**config.mk**
```make
export PLATFORM = asap7
export DESIGN_NAME = fetch_unit
export DESIGN_NICKNAME = d
export VERILOG_FILES = /design/src/rtl/fetch_unit_pkg.sv /design/src/rtl/fetch_unit_fetch_pc_reg.sv /design/src/rtl/fetch_unit.sv
export SDC_FILE = /design/constraint.sdc
export NUM_CORES = 1
export LEC_CHECK = 0
export BUFFER_PORTS_ARGS = -buffer_cell BUFx2_ASAP7_75t_R
export CAP_MARGIN = 20
export CORE_MARGIN = 2
export CORE_UTILIZATION = 40
export CORNER = BC
export CTS_BUF_LIST = BUFx8_ASAP7_75t_R
export CTS_CLUSTER_DIAMETER = 25
export DETAILED_ROUTE_END_ITERATION = 6
export PLACE_DENSITY = 0.67
export SETUP_SLACK_MARGIN = 2.0
export SKIP_CTS_REPAIR_TIMING = 1
export SYNTH_ARGS = -nofsm -noshare
export SYNTH_HDL_FRONTEND = slang
export SYNTH_HIERARCHICAL = 1
export SYNTH_MINIMUM_KEEP_SIZE = 0
export SYNTH_SLANG_ARGS = --single-unit
```
**constraint.sdc**
```tcl
# times in ps, capacitances in fF
create_clock -name clk -period 220 [get_ports clk]
set_input_delay 33 -clock clk [delete_from_list [all_inputs] [get_ports clk]]
set_output_delay 33 -clock clk [all_outputs]
set_load 2 [all_outputs]
```
**src/rtl/fetch_unit_pkg.sv**
```systemverilog
// rtl/fetch_unit_pkg.sv - shared fetch state encoding and opcode field definitions
package fetch_unit_pkg;

  typedef enum logic [1:0] {
    IDLE  = 2'd0,
    FETCH = 2'd1,
    HOLD  = 2'd2
  } fetch_state_t;

  // Opcode field position shared with the instruction register
  localparam int OPCODE_LSB = 0;
  localparam int OPCODE_MSB = 3;

  localparam logic [3:0] DEFAULT_HALT_OP = 4'hF;

  function automatic logic [3:0] opcode_of(input logic [15:0] word);
    return word[OPCODE_MSB:OPCODE_LSB];
  endfunction

endpackage

```
**src/rtl/fetch_unit_fetch_pc_reg.sv**
```systemverilog
// rtl/fetch_unit_fetch_pc_reg.sv - fetch program counter with load and increment
module fetch_pc_reg #(
  parameter logic [15:0] RESET_PC = 16'h0000,
  parameter logic [15:0] PC_STEP  = 16'd2
) (
  input  logic        clk,
  input  logic        reset,
  input  logic        load,
  input  logic [15:0] load_value,
  input  logic        incr,
  output logic [15:0] pc
);

  // Load wins over increment; increment wraps naturally at 16 bits
  always_ff @(posedge clk or posedge reset) begin
    if (reset) begin
      pc <= RESET_PC;
    end else if (load) begin
      pc <= load_value;
    end else if (incr) begin
      pc <= pc + PC_STEP;
    end
  end

endmodule

```
**src/rtl/fetch_unit.sv**
```systemverilog
// rtl/fetch_unit.sv - instruction fetch sequencer feeding the IR load side
module fetch_unit
  import fetch_unit_pkg::*;
#(
  parameter logic [15:0] RESET_PC = 16'h0000,
  parameter logic [15:0] PC_STEP  = 16'd2,
  parameter logic [3:0]  HALT_OP  = DEFAULT_HALT_OP
) (
  input  logic        clk,
  input  logic        reset,
  input  logic        start,
  input  logic        stall,
  input  logic        redirect,
  input  logic [15:0] redirect_pc,
  output logic        mem_req,
  output logic [15:0] mem_addr,
  input  logic        mem_ready,
  input  logic [15:0] mem_rdata,
  output logic [15:0] inst,
  output logic [15:0] inst_pc,
  output logic        ir_write,
  output logic        busy
);

  fetch_state_t state, next_state;
  logic [15:0]  fetch_pc;
  logic         pc_load;
  logic [15:0]  pc_load_value;
  logic         pc_incr;
  logic         accept;

  fetch_pc_reg #(
    .RESET_PC (RESET_PC),
    .PC_STEP  (PC_STEP)
  ) u_fetch_pc_reg (
    .clk        (clk),
    .reset      (reset),
    .load       (pc_load),
    .load_value (pc_load_value),
    .incr       (pc_incr),
    .pc         (fetch_pc)
  );

  // Stall and redirect gate the request in the same cycle they appear
  assign mem_req  = (state == FETCH) && !stall && !redirect;
  assign mem_addr = fetch_pc;
  assign accept   = mem_req && mem_ready;
  assign busy     = (state != IDLE);

  always_ff @(posedge clk or posedge reset) begin
    if (reset) begin
      state <= IDLE;
    end else begin
      state <= next_state;
    end
  end

  always_comb begin
    next_state    = state;
    pc_load       = 1'b0;
    pc_load_value = RESET_PC;
    pc_incr       = 1'b0;
    case (state)
      IDLE: begin
        if (start) begin
          pc_load    = 1'b1;
          next_state = stall ? HOLD : FETCH;
        end
      end
      FETCH, HOLD: begin
        if (redirect) begin
          pc_load       = 1'b1;
          pc_load_value = redirect_pc;
          next_state    = stall ? HOLD : FETCH;
        end else if (accept) begin
          pc_incr    = 1'b1;
          next_state = (opcode_of(mem_rdata) == HALT_OP) ? IDLE : FETCH;
        end else if (stall) begin
          next_state = HOLD;
        end else begin
          next_state = FETCH;
        end
      end
      default: next_state = IDLE;
    endcase
  end

  always_ff @(posedge clk or posedge reset) begin
    if (reset) begin
      inst     <= 16'h0000;
      inst_pc  <= 16'h0000;
      ir_write <= 1'b0;
    end else begin
      ir_write <= accept;
      if (accept) begin
        inst    <= mem_rdata;
        inst_pc <= fetch_pc;
      end
    end
  end

endmodule

```
==> results.sh, run 1 <==
export IMPL_cts_tree="built"
export IMPL_synth_cell_types=28
export IMPL_grt_start_max_net_pins=39
export IMPL_io_pins=89
export IMPL_timing_slew_headroom=0.690
export IMPL_finalWeightedCongestion=0.541
export IMPL_yosys_warnings=33
export IMPL_start_util=0.419
export IMPL_finalCritPeriodShare=0.949
export IMPL_seq_area_frac_synth=0.473
export IMPL_hp_class="primary input to flop"
export IMPL_critical_path_top_delay_family="buffers and inverters"
export IMPL_critPathKind="flop to output pin"
export IMPL_grt_pass1_wl_mm=1.50
export IMPL_cp_data_required_time_ps=187
export IMPL_ir_drop_v=0.00650
export IMPL_numCtsBuffers=5
export IMPL_htreeDepth=2
export IMPL_fp_dieArea_um2=199
export IMPL_antenna_left=0
export IMPL_cp_slowest_cell="DFFASRHQNx1"
export IMPL_crit_chain="BUFx3 > INVx1 > BUFx3 > OR3x1 > INVx1 > BUFx2"
export IMPL_die_h_um=14.1
export IMPL_grt_overflow_total=0
export IMPL_p_leak_nw=24.4
export IMPL_drive_above_1_share=0.398
export IMPL_path_buf_inv=5
export IMPL_m4_usage=0.0232
export IMPL_grt_busiest_layer="M2"
export IMPL_routed_via_density=6.48
export IMPL_synthTopCellsByCount="57 x INVx1, 51 x DFFASRHQNx1, 35 x OR5x1"
export IMPL_syn_avg_cell_area_um2=0.140
export IMPL_area_growth_pct=25.7
export IMPL_ys_flop_type="DFFASRHQNx1"
export IMPL_placed_area_um2=50.4
export IMPL_cpPeakStageDelay_ps=45
export IMPL_cp_max_fo=10
export IMPL_core_um2=97.6
export IMPL_synth_seq_cells=51
export IMPL_grt_pass1_vias=2830
export IMPL_worst_pin_slew_ps=99.3
export IMPL_nNetsFinal=460
export IMPL_insertion_delay_ps=38
export IMPL_worstPathArrival_ps=176
export IMPL_finalCriticalPeriod_ps=209
export IMPL_post_synth_top_area_fraction=0.473
export IMPL_fmax_ghz=4.79
export IMPL_rsz0062_at_grt="no"
export IMPL_power_density_mw_per_mm2=22800
export IMPL_root_buffer="BUFx8"
export IMPL_clk_pin_slew_ps=14
export IMPL_finalSetupViolCount=0
export IMPL_wl_per_cell_um=1.99
export IMPL_synthTopCellsByArea="DFFASRHQNx1 47%, OR5x1 10%, OA21x2 8.0%, INVx1 6.1%, AND3x1 4.1%"
export IMPL_multiInputGateArea_um2=16.8
export IMPL_drtIter0Drc=42
export IMPL_track_usage=0.0588
export IMPL_diodes=0
export IMPL_synth_largest_area_cell="DFFASRHQNx1"
export IMPL_fin_area_um2=51.4
export IMPL_seq_area_um2=19.3
export IMPL_drv_slew=0
export IMPL_dpl_cell_count=487
export IMPL_hpwlAfterDp_um=759
export IMPL_num_vias=3203
export IMPL_hold_viol_final=0
export IMPL_fin_cells=494
export IMPL_fillers=576
export IMPL_numPortBuffers=88
export IMPL_first_pass_iters=3
export IMPL_row_count=36
export IMPL_status="completed"
export IMPL_syn_instance_count=292
export IMPL_yosysMostFrequentCell="INVx1"
export IMPL_startpoint_type="flop"
export IMPL_cts_sinks=51
export IMPL_drcViolationCount=0
export IMPL_gr_usage_m2=0.136
export IMPL_die_w_um=14.1
export IMPL_skew_ps=2.24
export IMPL_worstSetupEndpointType="output pin"
export IMPL_grtUsagem3=0.108
export IMPL_async_flop_share=1.00
export IMPL_netlist_area_um2=40.9
export IMPL_cts_buffer_depth=2
export IMPL_finalWirelength_um=981
export IMPL_setup_tns_final_ps=0
export IMPL_cap_violations=0
export IMPL_final_util=0.526
[cell families (layout without fill, tap and decap cells)]
group	Yosys count	after routing	share of synthesized area
simple gates	89	89	0.222
buf+inv	81	162	0.113
compound gates	56	56	0.138
flops	51	51	0.473
xor+xnor	13	13	0.0521
other cells	2	51	0.00214
[through the flow]
stage	setup WS (ps)	hold slack, ps	power (mW)
after floorplan	4.43	27.6	0.805
after detailed placement	21.2	46.1	0.964
after global placement	21.8	45.3	0.960
final	11.2	6.54	1.17
after CTS	11.6	5.75	1.18
after global routing	6.23	7.19	1.21
[metal layers]
| metal | share of wire | routed length (um) |
|---|---|---|
| M2 | 0.40 | 389 |
| M3 | 0.45 | 437 |
| M7 | 0 | 0 |
| M5 | 0.059 | 58 |
| M4 | 0.098 | 96 |
| M6 | 0 | 0 |
[cells in the final DEF (no fill, tap or decap)]
| cell | n |
|---|---|
| NOR2x1 | 1 |
| XNOR2x2 | 9 |
| AO22x1 | 1 |
| XNOR2x1 | 3 |
| INVx1 | 58 |
| OR2x2 | 2 |
| OR2x6 | 1 |
| OAI21x1 | 3 |
| BUFx6f | 2 |
| AOI211x1 | 1 |
| AND4x1 | 2 |
| OA211x2 | 1 |
| AO21x2 | 1 |
| AND2x2 | 15 |
| DFFASRHQNx1 | 51 |
| OR4x1 | 7 |
| XOR2x2 | 1 |
| OR5x1 | 35 |
| BUFx2 | 88 |
| BUFx3 | 8 |
| OR3x1 | 4 |
| BUFx8 | 5 |
| OR3x2 | 1 |
| AND3x1 | 19 |
| OA21x2 | 32 |
| TIEHIx1 | 51 |
| AO21x1 | 17 |
| OR4x2 | 1 |
| NAND2x1 | 1 |
| INVx3 | 1 |
[layout make-up]
class	count	area share
tap	72	0.0409
multi-input combinational	158	0.327
clock buffer	5	0.0170
timing repair buffer	98	0.144
inverter	57	0.0485
clock inverter	2	0.00227
sequential	51	0.376
tie	51	0.0434
[sequential cells by signal, indices dropped and copies added, names as in the netlist]
name               cells
inst_pc               16
state                  2
u_fetch_pc_reg/pc     16
ir_write               1
inst                  16
[worst reg2reg max path, delay by kind of cell (launching register included)]
kind                   cells  stage delay, ps
buffers and inverters      3              70
and+or+nand+nor            1              23
AOI/OAI and AO/OA          3              49
DFF                        1              46
[power by group]
part | internal [mW] | switching, mW | total, mW
sequential | 0.433 | 0.0389 | 0.471
clock | 0.107 | 0.112 | 0.219
combinational | 0.235 | 0.244 | 0.480
[final timing paths]
path / slack (ps) / depth (start not counted) / from / to
worst min register to register: 49 / 2 / u_fetch_pc_reg/pc[0] / u_fetch_pc_reg/pc[0]
max in group asynchronous: 173 / 3 / reset / inst_pc[1]
worst max register to register: 20 / 7 / state[0] / u_fetch_pc_reg/pc[6]
worst min-delay path: 7 / 2 / stall / state[0]
min in group asynchronous: 15 / 2 / reset / u_fetch_pc_reg/pc[9]
worst max-delay path: 11 / 6 / state[1] / mem_req
No activity file was read; power rests on OpenSTA's default activity.
==> inputs of run 2 (changes only) <==
--- a/config.mk
+++ b/config.mk
@@ -13,7 +13,7 @@
 export CTS_BUF_LIST = BUFx8_ASAP7_75t_R
 export CTS_CLUSTER_DIAMETER = 25
 export DETAILED_ROUTE_END_ITERATION = 6
-export PLACE_DENSITY = 0.67
+export PLACE_DENSITY = 0.76
 export SETUP_SLACK_MARGIN = 2.0
 export SKIP_CTS_REPAIR_TIMING = 1
 export SYNTH_ARGS = -nofsm -noshare
==> run 2 against run 1 <==
Compared with the run above: worst setup slack got worse by 1.0 ps; first-iteration DRC count rose by 40%; combinational power barely moved; total power rose by 3.9%; register-to-register slack barely moved; non-clock buffer count rose by 1; clock skew rose by 0.78 ps; cell count rose by 0.40%; sequential power barely moved; cell area rose by 0.88%; hold slack improved by 1.2 ps; largest power group unchanged.
==> results.sh, run 2 (synthesis gave the netlist of run 1 again) <==
export IMPL_status="completed"
export IMPL_finalSetupViolCount=0
export IMPL_worst_pin_slew_ps=97.5
export IMPL_path_buf_inv=5
export IMPL_p_leak_nw=24.8
export IMPL_numCtsBuffers=5
export IMPL_timing_slew_headroom=0.695
export IMPL_final_common_cell="BUFx2"
export IMPL_drtIter0Drc=59
export IMPL_worstSetupEndpointType="output pin"
export IMPL_hold_depth=2
export IMPL_skew_ps=3.03
export IMPL_hpwlAfterDp_um=762
export IMPL_hold_viol_final=0
export IMPL_area_growth_pct=26.8
export IMPL_first_pass_iters=3
export IMPL_p_int_mw=0.815
export IMPL_finalWeightedCongestion=0.576
export IMPL_swShare=0.329
export IMPL_insertion_delay_ps=38
export IMPL_fp_dieArea_um2=199
export IMPL_finalCritPeriodShare=0.953
export IMPL_rsz0062_at_grt="no"
export IMPL_die_h_um=14.1
export IMPL_cpPeakStageDelay_ps=45
export IMPL_p_comb_frac=0.396
export IMPL_grt_pass1_vias=2888
export IMPL_final_util=0.531
export IMPL_crit_chain="BUFx3 > INVx1 > BUFx6f > OR3x1 > INVx1 > BUFx2"
export IMPL_cap_violations=0
export IMPL_clk_pin_slew_ps=14
export IMPL_seqPwrFrac=0.388
export IMPL_rr_startpoint="state[0]"
export IMPL_grt_pass1_wl_mm=1.51
export IMPL_finalWirelength_um=988
export IMPL_drv_slew=0
export IMPL_core_um2=97.6
export IMPL_fmax_ghz=4.77
export IMPL_fin_area_um2=51.8
export IMPL_drive_above_1_share=0.403
export IMPL_grt_start_max_net_pins=39
export IMPL_min_from="stall"
export IMPL_drcViolationCount=0
export IMPL_finalCriticalPeriod_ps=210
export IMPL_antenna_left=0
export IMPL_critical_path_top_delay_family="buffers and inverters"
export IMPL_startpoint_type="flop"
export IMPL_htreeDepth=2
export IMPL_routed_via_density=6.35
export IMPL_worstSetupStartpoint="state[1]"
export IMPL_cp_slowest_cell="DFFASRHQNx1"
export IMPL_p_sw_mw=0.400
export IMPL_layout_common_cells="89 x BUFx2, 57 x INVx1, 51 x DFFASRHQNx1, 51 x TIEHIx1, 35 x OR5x1"
export IMPL_placed_area_um2=50.4
export IMPL_diodes=0
export IMPL_worst_path_most_repeated_cell="INVx1"
export IMPL_reg_top3="inst x16, inst_pc x16, u_fetch_pc_reg/pc x16"
export IMPL_wl_per_cell_um=1.99
export IMPL_start_util=0.419
export IMPL_cp_max_fo=17
export IMPL_io_pins=89
export IMPL_critPathKind="flop to output pin"
export IMPL_cts_sinks=51
export IMPL_track_usage=0.0592
export IMPL_cts_tree="built"
export IMPL_row_count=36
export IMPL_cp_data_required_time_ps=187
export IMPL_nNetsFinal=461
export IMPL_die_w_um=14.1
export IMPL_fillers=539
export IMPL_worst_r2r_cell_count=6
export IMPL_clkPwrFrac=0.216
export IMPL_cts_buffer_depth=2
export IMPL_ir_drop_v=0.00626
export IMPL_grt_overflow_total=0
export IMPL_worstPathArrival_ps=177
export IMPL_power_density_mw_per_mm2=23400
export IMPL_setup_tns_final_ps=0
export IMPL_root_buffer="BUFx8"
export IMPL_num_vias=3148
export IMPL_hp_class="primary input to flop"
export IMPL_numPortBuffers=88
export IMPL_crit_cells=6
[run 2: stage by stage]
| step | hold slack (ps) | power, mW | cells | setup WS, ps |
|---|---|---|---|---|
| after floorplan | 27.6 | 0.805 | 341 | 4.43 |
| after global placement | 46.0 | 0.960 | 487 | 22.4 |
| after detailed placement | 46.6 | 0.965 | 487 | 19.2 |
| after CTS | 6.21 | 1.23 | 495 | 6.23 |
| after global routing | 8.37 | 1.26 | 496 | 4.98 |
| final | 7.71 | 1.22 | 496 | 10.2 |
[run 2: path summary, 6_finish.rpt]
check | slack, ps | to
worst max-delay path | 10 | mem_req
worst min-delay path | 8 | state[0]
worst max register to register | 20 | u_fetch_pc_reg/pc[11]
worst min register to register | 49 | inst_pc[11]
max in group asynchronous | 174 | inst_pc[2]
min in group asynchronous | 15 | inst_pc[13]
[run 2: power by group through the flow]
stage          Clock [mW]  Combinational, mW  Sequential (mW)
3_3_place_gp            0              0.482            0.478
2_1_floorplan           0              0.329            0.476
4_1_cts             0.266              0.487            0.472
6_report            0.263              0.481            0.471
5_1_grt             0.275              0.509            0.476
3_5_place_dp            0              0.486            0.479
[run 2: cell type report]
class	instances	area (um2)	share of cell area
flip-flops and latches	51	19.3	0.373
multi-input cells	158	16.8	0.325
repair buffers	99	7.54	0.145
inverters	57	2.49	0.0481
tie cells	51	2.23	0.0430
well taps	72	2.10	0.0405
clock buffers	7	1.22	0.0236
clock inverters	1	0.0875	0.00169
[run 2: metal layers]
| layer | global-route usage | vias up | wire, um |
|---|---|---|---|
| M1 | - | 1207 | - |
| M2 | 0.132 | 1663 | 370 |
| M3 | 0.112 | 224 | 447 |
| M4 | 0.0262 | 54 | 119 |
| M5 | 0.0201 | 0 | 51 |
| M6 | 0 | 0 | 0 |
| M7 | 0 | - | 0 |
[run 2: worst reg2reg max path, stage by stage (launching register included)]
cell,delay [ps]
DFFASRHQNx1,46
INVx1,12
AND4x1,26
INVx1,28
OR5x1,48
XNOR2x1,12
AO21x2,17
==> inputs of run 3 (changes only) <==
--- a/config.mk
+++ b/config.mk
@@ -5,15 +5,16 @@
 export SDC_FILE = /design/constraint.sdc
 export NUM_CORES = 1
 export LEC_CHECK = 0
+export ABC_AREA = 1
 export BUFFER_PORTS_ARGS = -buffer_cell BUFx2_ASAP7_75t_R
-export CAP_MARGIN = 20
+export CAP_MARGIN = 10
 export CORE_MARGIN = 2
 export CORE_UTILIZATION = 40
 export CORNER = BC
 export CTS_BUF_LIST = BUFx8_ASAP7_75t_R
 export CTS_CLUSTER_DIAMETER = 25
 export DETAILED_ROUTE_END_ITERATION = 6
-export PLACE_DENSITY = 0.76
+export PLACE_DENSITY = 0.75
 export SETUP_SLACK_MARGIN = 2.0
 export SKIP_CTS_REPAIR_TIMING = 1
 export SYNTH_ARGS = -nofsm -noshare
==> run 3 against run 2 <==
Compared with the run above: cell area is 16% higher; clock power hardly changed; total power is 8.3% higher; non-clock buffer count is 10 higher; sequential power is 2% higher; largest cell class is now multi-input combinational cells; highest routed layer unchanged; sequential share of layout area is 5.1 points lower; synthesized area is 16% higher; routed wire length is 4.8% higher; global-route usage is 0.39 points lower; cell count is 15% higher; via count is 5.5% higher.
==> results.sh, run 3 <==
export IMPL_crit_chain="BUFx3 > BUFx3 > NOR2x2 > NAND3x2 > BUFx3 > NOR2x1 > NOR2x2"
export IMPL_startpoint_type="flop"
export IMPL_layout_common_cells="88 x BUFx2, 71 x NOR2x1, 56 x INVx1"
export IMPL_synthTopCellsByCount="70 x NOR2x1, 58 x INVx1, 51 x DFFASRHQNx1"
export IMPL_area_growth_pct=26.3
export IMPL_status="completed"
export IMPL_critPathKind="flop to flop"
export IMPL_finalCritPeriodShare=0.941
export IMPL_cpPeakStageDelay_ps=49
export IMPL_track_usage=0.0553
export IMPL_final_util=0.528
export IMPL_wl_per_cell_um=1.81
export IMPL_first_pass_iters=4
export IMPL_async_flop_share=1.00
export IMPL_rr_startpoint="state[0]"
export IMPL_cap_violations=0
export IMPL_grt_start_max_net_pins=34
export IMPL_synthTopCellsByArea="DFFASRHQNx1 41%, NOR2x1 13%, AOI21x1 8.1%, INVx1 5.3%, NOR2x2 4.6%"
export IMPL_setup_tns_final_ps=0
export IMPL_start_util=0.418
export IMPL_fin_ws_ps=13.1
export IMPL_cp_data_required_time_ps=244
export IMPL_ys_flop_type="DFFASRHQNx1"
export IMPL_r2r_end="inst[3]"
export IMPL_grt_pass1_vias=3102
export IMPL_hpwlAfterDp_um=841
export IMPL_hold_viol_final=0
export IMPL_fillers=607
export IMPL_cts_buffer_depth=2
export IMPL_synth_seq_cells=51
export IMPL_synth_compound_area_share=0.178
export IMPL_grt_pass1_wl_mm=1.62
export IMPL_insertion_delay_ps=38
export IMPL_placed_area_um2=57.7
export IMPL_path_buf_inv=3
export IMPL_ir_drop_v=0.00764
export IMPL_critical_path_top_delay_family="buffers and inverters"
export IMPL_core_um2=114
export IMPL_worstPathArrival_ps=231
export IMPL_p_leak_nw=29.3
export IMPL_worstSetupEndpointType="flop"
export IMPL_finalWeightedCongestion=0.552
export IMPL_numCtsBuffers=5
export IMPL_reg_top3="inst x16, inst_pc x16, u_fetch_pc_reg/pc x16"
export IMPL_worst_r2r_cell_count=7
export IMPL_final_common_cell="BUFx2"
export IMPL_rsz0062_at_grt="no"
export IMPL_numPortBuffers=88
export IMPL_drv_slew=0
export IMPL_post_synth_top_area_fraction=0.407
export IMPL_finalCriticalPeriod_ps=207
export IMPL_place_ws_ps=-4.63
export IMPL_yosys_area_share_xor_xnor=0.0138
export IMPL_num_vias=3321
export IMPL_drtIter0Drc=65
export IMPL_cts_sinks=51
export IMPL_drive_above_1_share=0.362
export IMPL_die_w_um=14.9
export IMPL_diodes=0
export IMPL_root_buffer="BUFx8"
export IMPL_netlist_area_um2=47.5
export IMPL_synth_adder_area_share=0
export IMPL_multiInputGateArea_um2=23.8
export IMPL_total_power_mw=1.32
export IMPL_cts_tree="built"
export IMPL_timing_slew_headroom=0.654
export IMPL_row_count=39
export IMPL_fp_dieArea_um2=222
export IMPL_cp_slowest_cell="DFFASRHQNx1"
export IMPL_r2r_slack_ps=13
export IMPL_worst_pin_slew_ps=111
export IMPL_cp_max_fo=33
export IMPL_hp_class="primary input to asynchronous set/reset pin"
export IMPL_fin_area_um2=60.0
export IMPL_synth_largest_area_cell="DFFASRHQNx1"
export IMPL_yosys_area_share_simple=0.305
export IMPL_finalWirelength_mm=1.04
export IMPL_skew_ps=2.07
export IMPL_finalSetupViolCount=0
export IMPL_syn_instance_count=341
export IMPL_routed_via_density=5.81
export IMPL_nNetsFinal=531
export IMPL_fmax_ghz=4.83
export IMPL_io_pins=89
export IMPL_htreeDepth=2
export IMPL_seq_area_frac_synth=0.407
export IMPL_syn_avg_cell_area_um2=0.139
export IMPL_worst_path_most_repeated_cell="BUFx3"
export IMPL_synth_cell_types=30
export IMPL_drcViolationCount=0
export IMPL_seq_area_um2=19.3
export IMPL_yosysMostFrequentCell="NOR2x1"
export IMPL_power_density_mw_per_mm2=21900
export IMPL_grt_overflow_total=0
export IMPL_antenna_left=0
export IMPL_clk_pin_slew_ps=15
export IMPL_synth_comb_area_leader="simple AND/OR/NAND/NOR gates"
export IMPL_yosys_warnings=33
export IMPL_die_h_um=14.9
==> run 3: worst reg2reg max path, delay by kind of cell (launching register included) <==
family | cells | stage delay [ps]
buf+inv | 3 | 80
flops | 1 | 49
simple gates | 4 | 65
==> run 3: kinds of logic after synthesis <==
| group | Yosys count |
|---|---|
| AO/OA/AOI/OAI | 71 |
| flip-flops | 51 |
| XOR/XNOR | 4 |
| AND/OR/NAND/NOR | 136 |
| buffers and inverters | 77 |
| other | 2 |
==> run 3: cell type report <==
| class | count | area share |
|---|---|---|
| multi-input combinational | 212 | 0.396 |
| sequential | 51 | 0.322 |
| timing repair buffer | 109 | 0.137 |
| tap | 78 | 0.0379 |
| clock buffer | 7 | 0.0204 |
| tie | 51 | 0.0372 |
| inverter | 63 | 0.0479 |
| clock inverter | 1 | 0.00146 |
==> run 3: per-layer routing <==
metal	vias up	global-route usage	wire length, um
M7	-	0	0
M6	0	0	0
M5	0	0.0175	42
M4	48	0.0271	98
M3	190	0.112	509
M2	1792	0.113	384
M1	1291	-	-
==> run 3: worst max-delay path by stage <==
stage          startpoint               endpoint  slack [ps]  depth (start not counted)
2_1_floorplan    state[1]  u_fetch_pc_reg/pc[10]           5                         10
6_report         state[0]                inst[3]          13                          7
3_5_place_dp     state[0]   u_fetch_pc_reg/pc[6]          -5                          9
5_1_grt          state[0]                inst[3]           7                          7
4_1_cts          state[0]   u_fetch_pc_reg/pc[6]          -6                          9
3_3_place_gp     state[0]   u_fetch_pc_reg/pc[6]       -0.06                          9
==> run 3: through the flow <==
| step | hold WS (ps) | std cells |
|---|---|---|
| detailed placement | 46.5 | 553 |
| floorplan | 32.3 | 390 |
| CTS | 6.31 | 561 |
| global route | 6.01 | 572 |
| global placement | 45.5 | 553 |
| finish | 5.60 | 572 |
==> run 3: report_power, final <==
part           switching [mW]  internal, mW
clock network           0.119         0.147
logic                   0.331         0.238
registers              0.0466         0.435
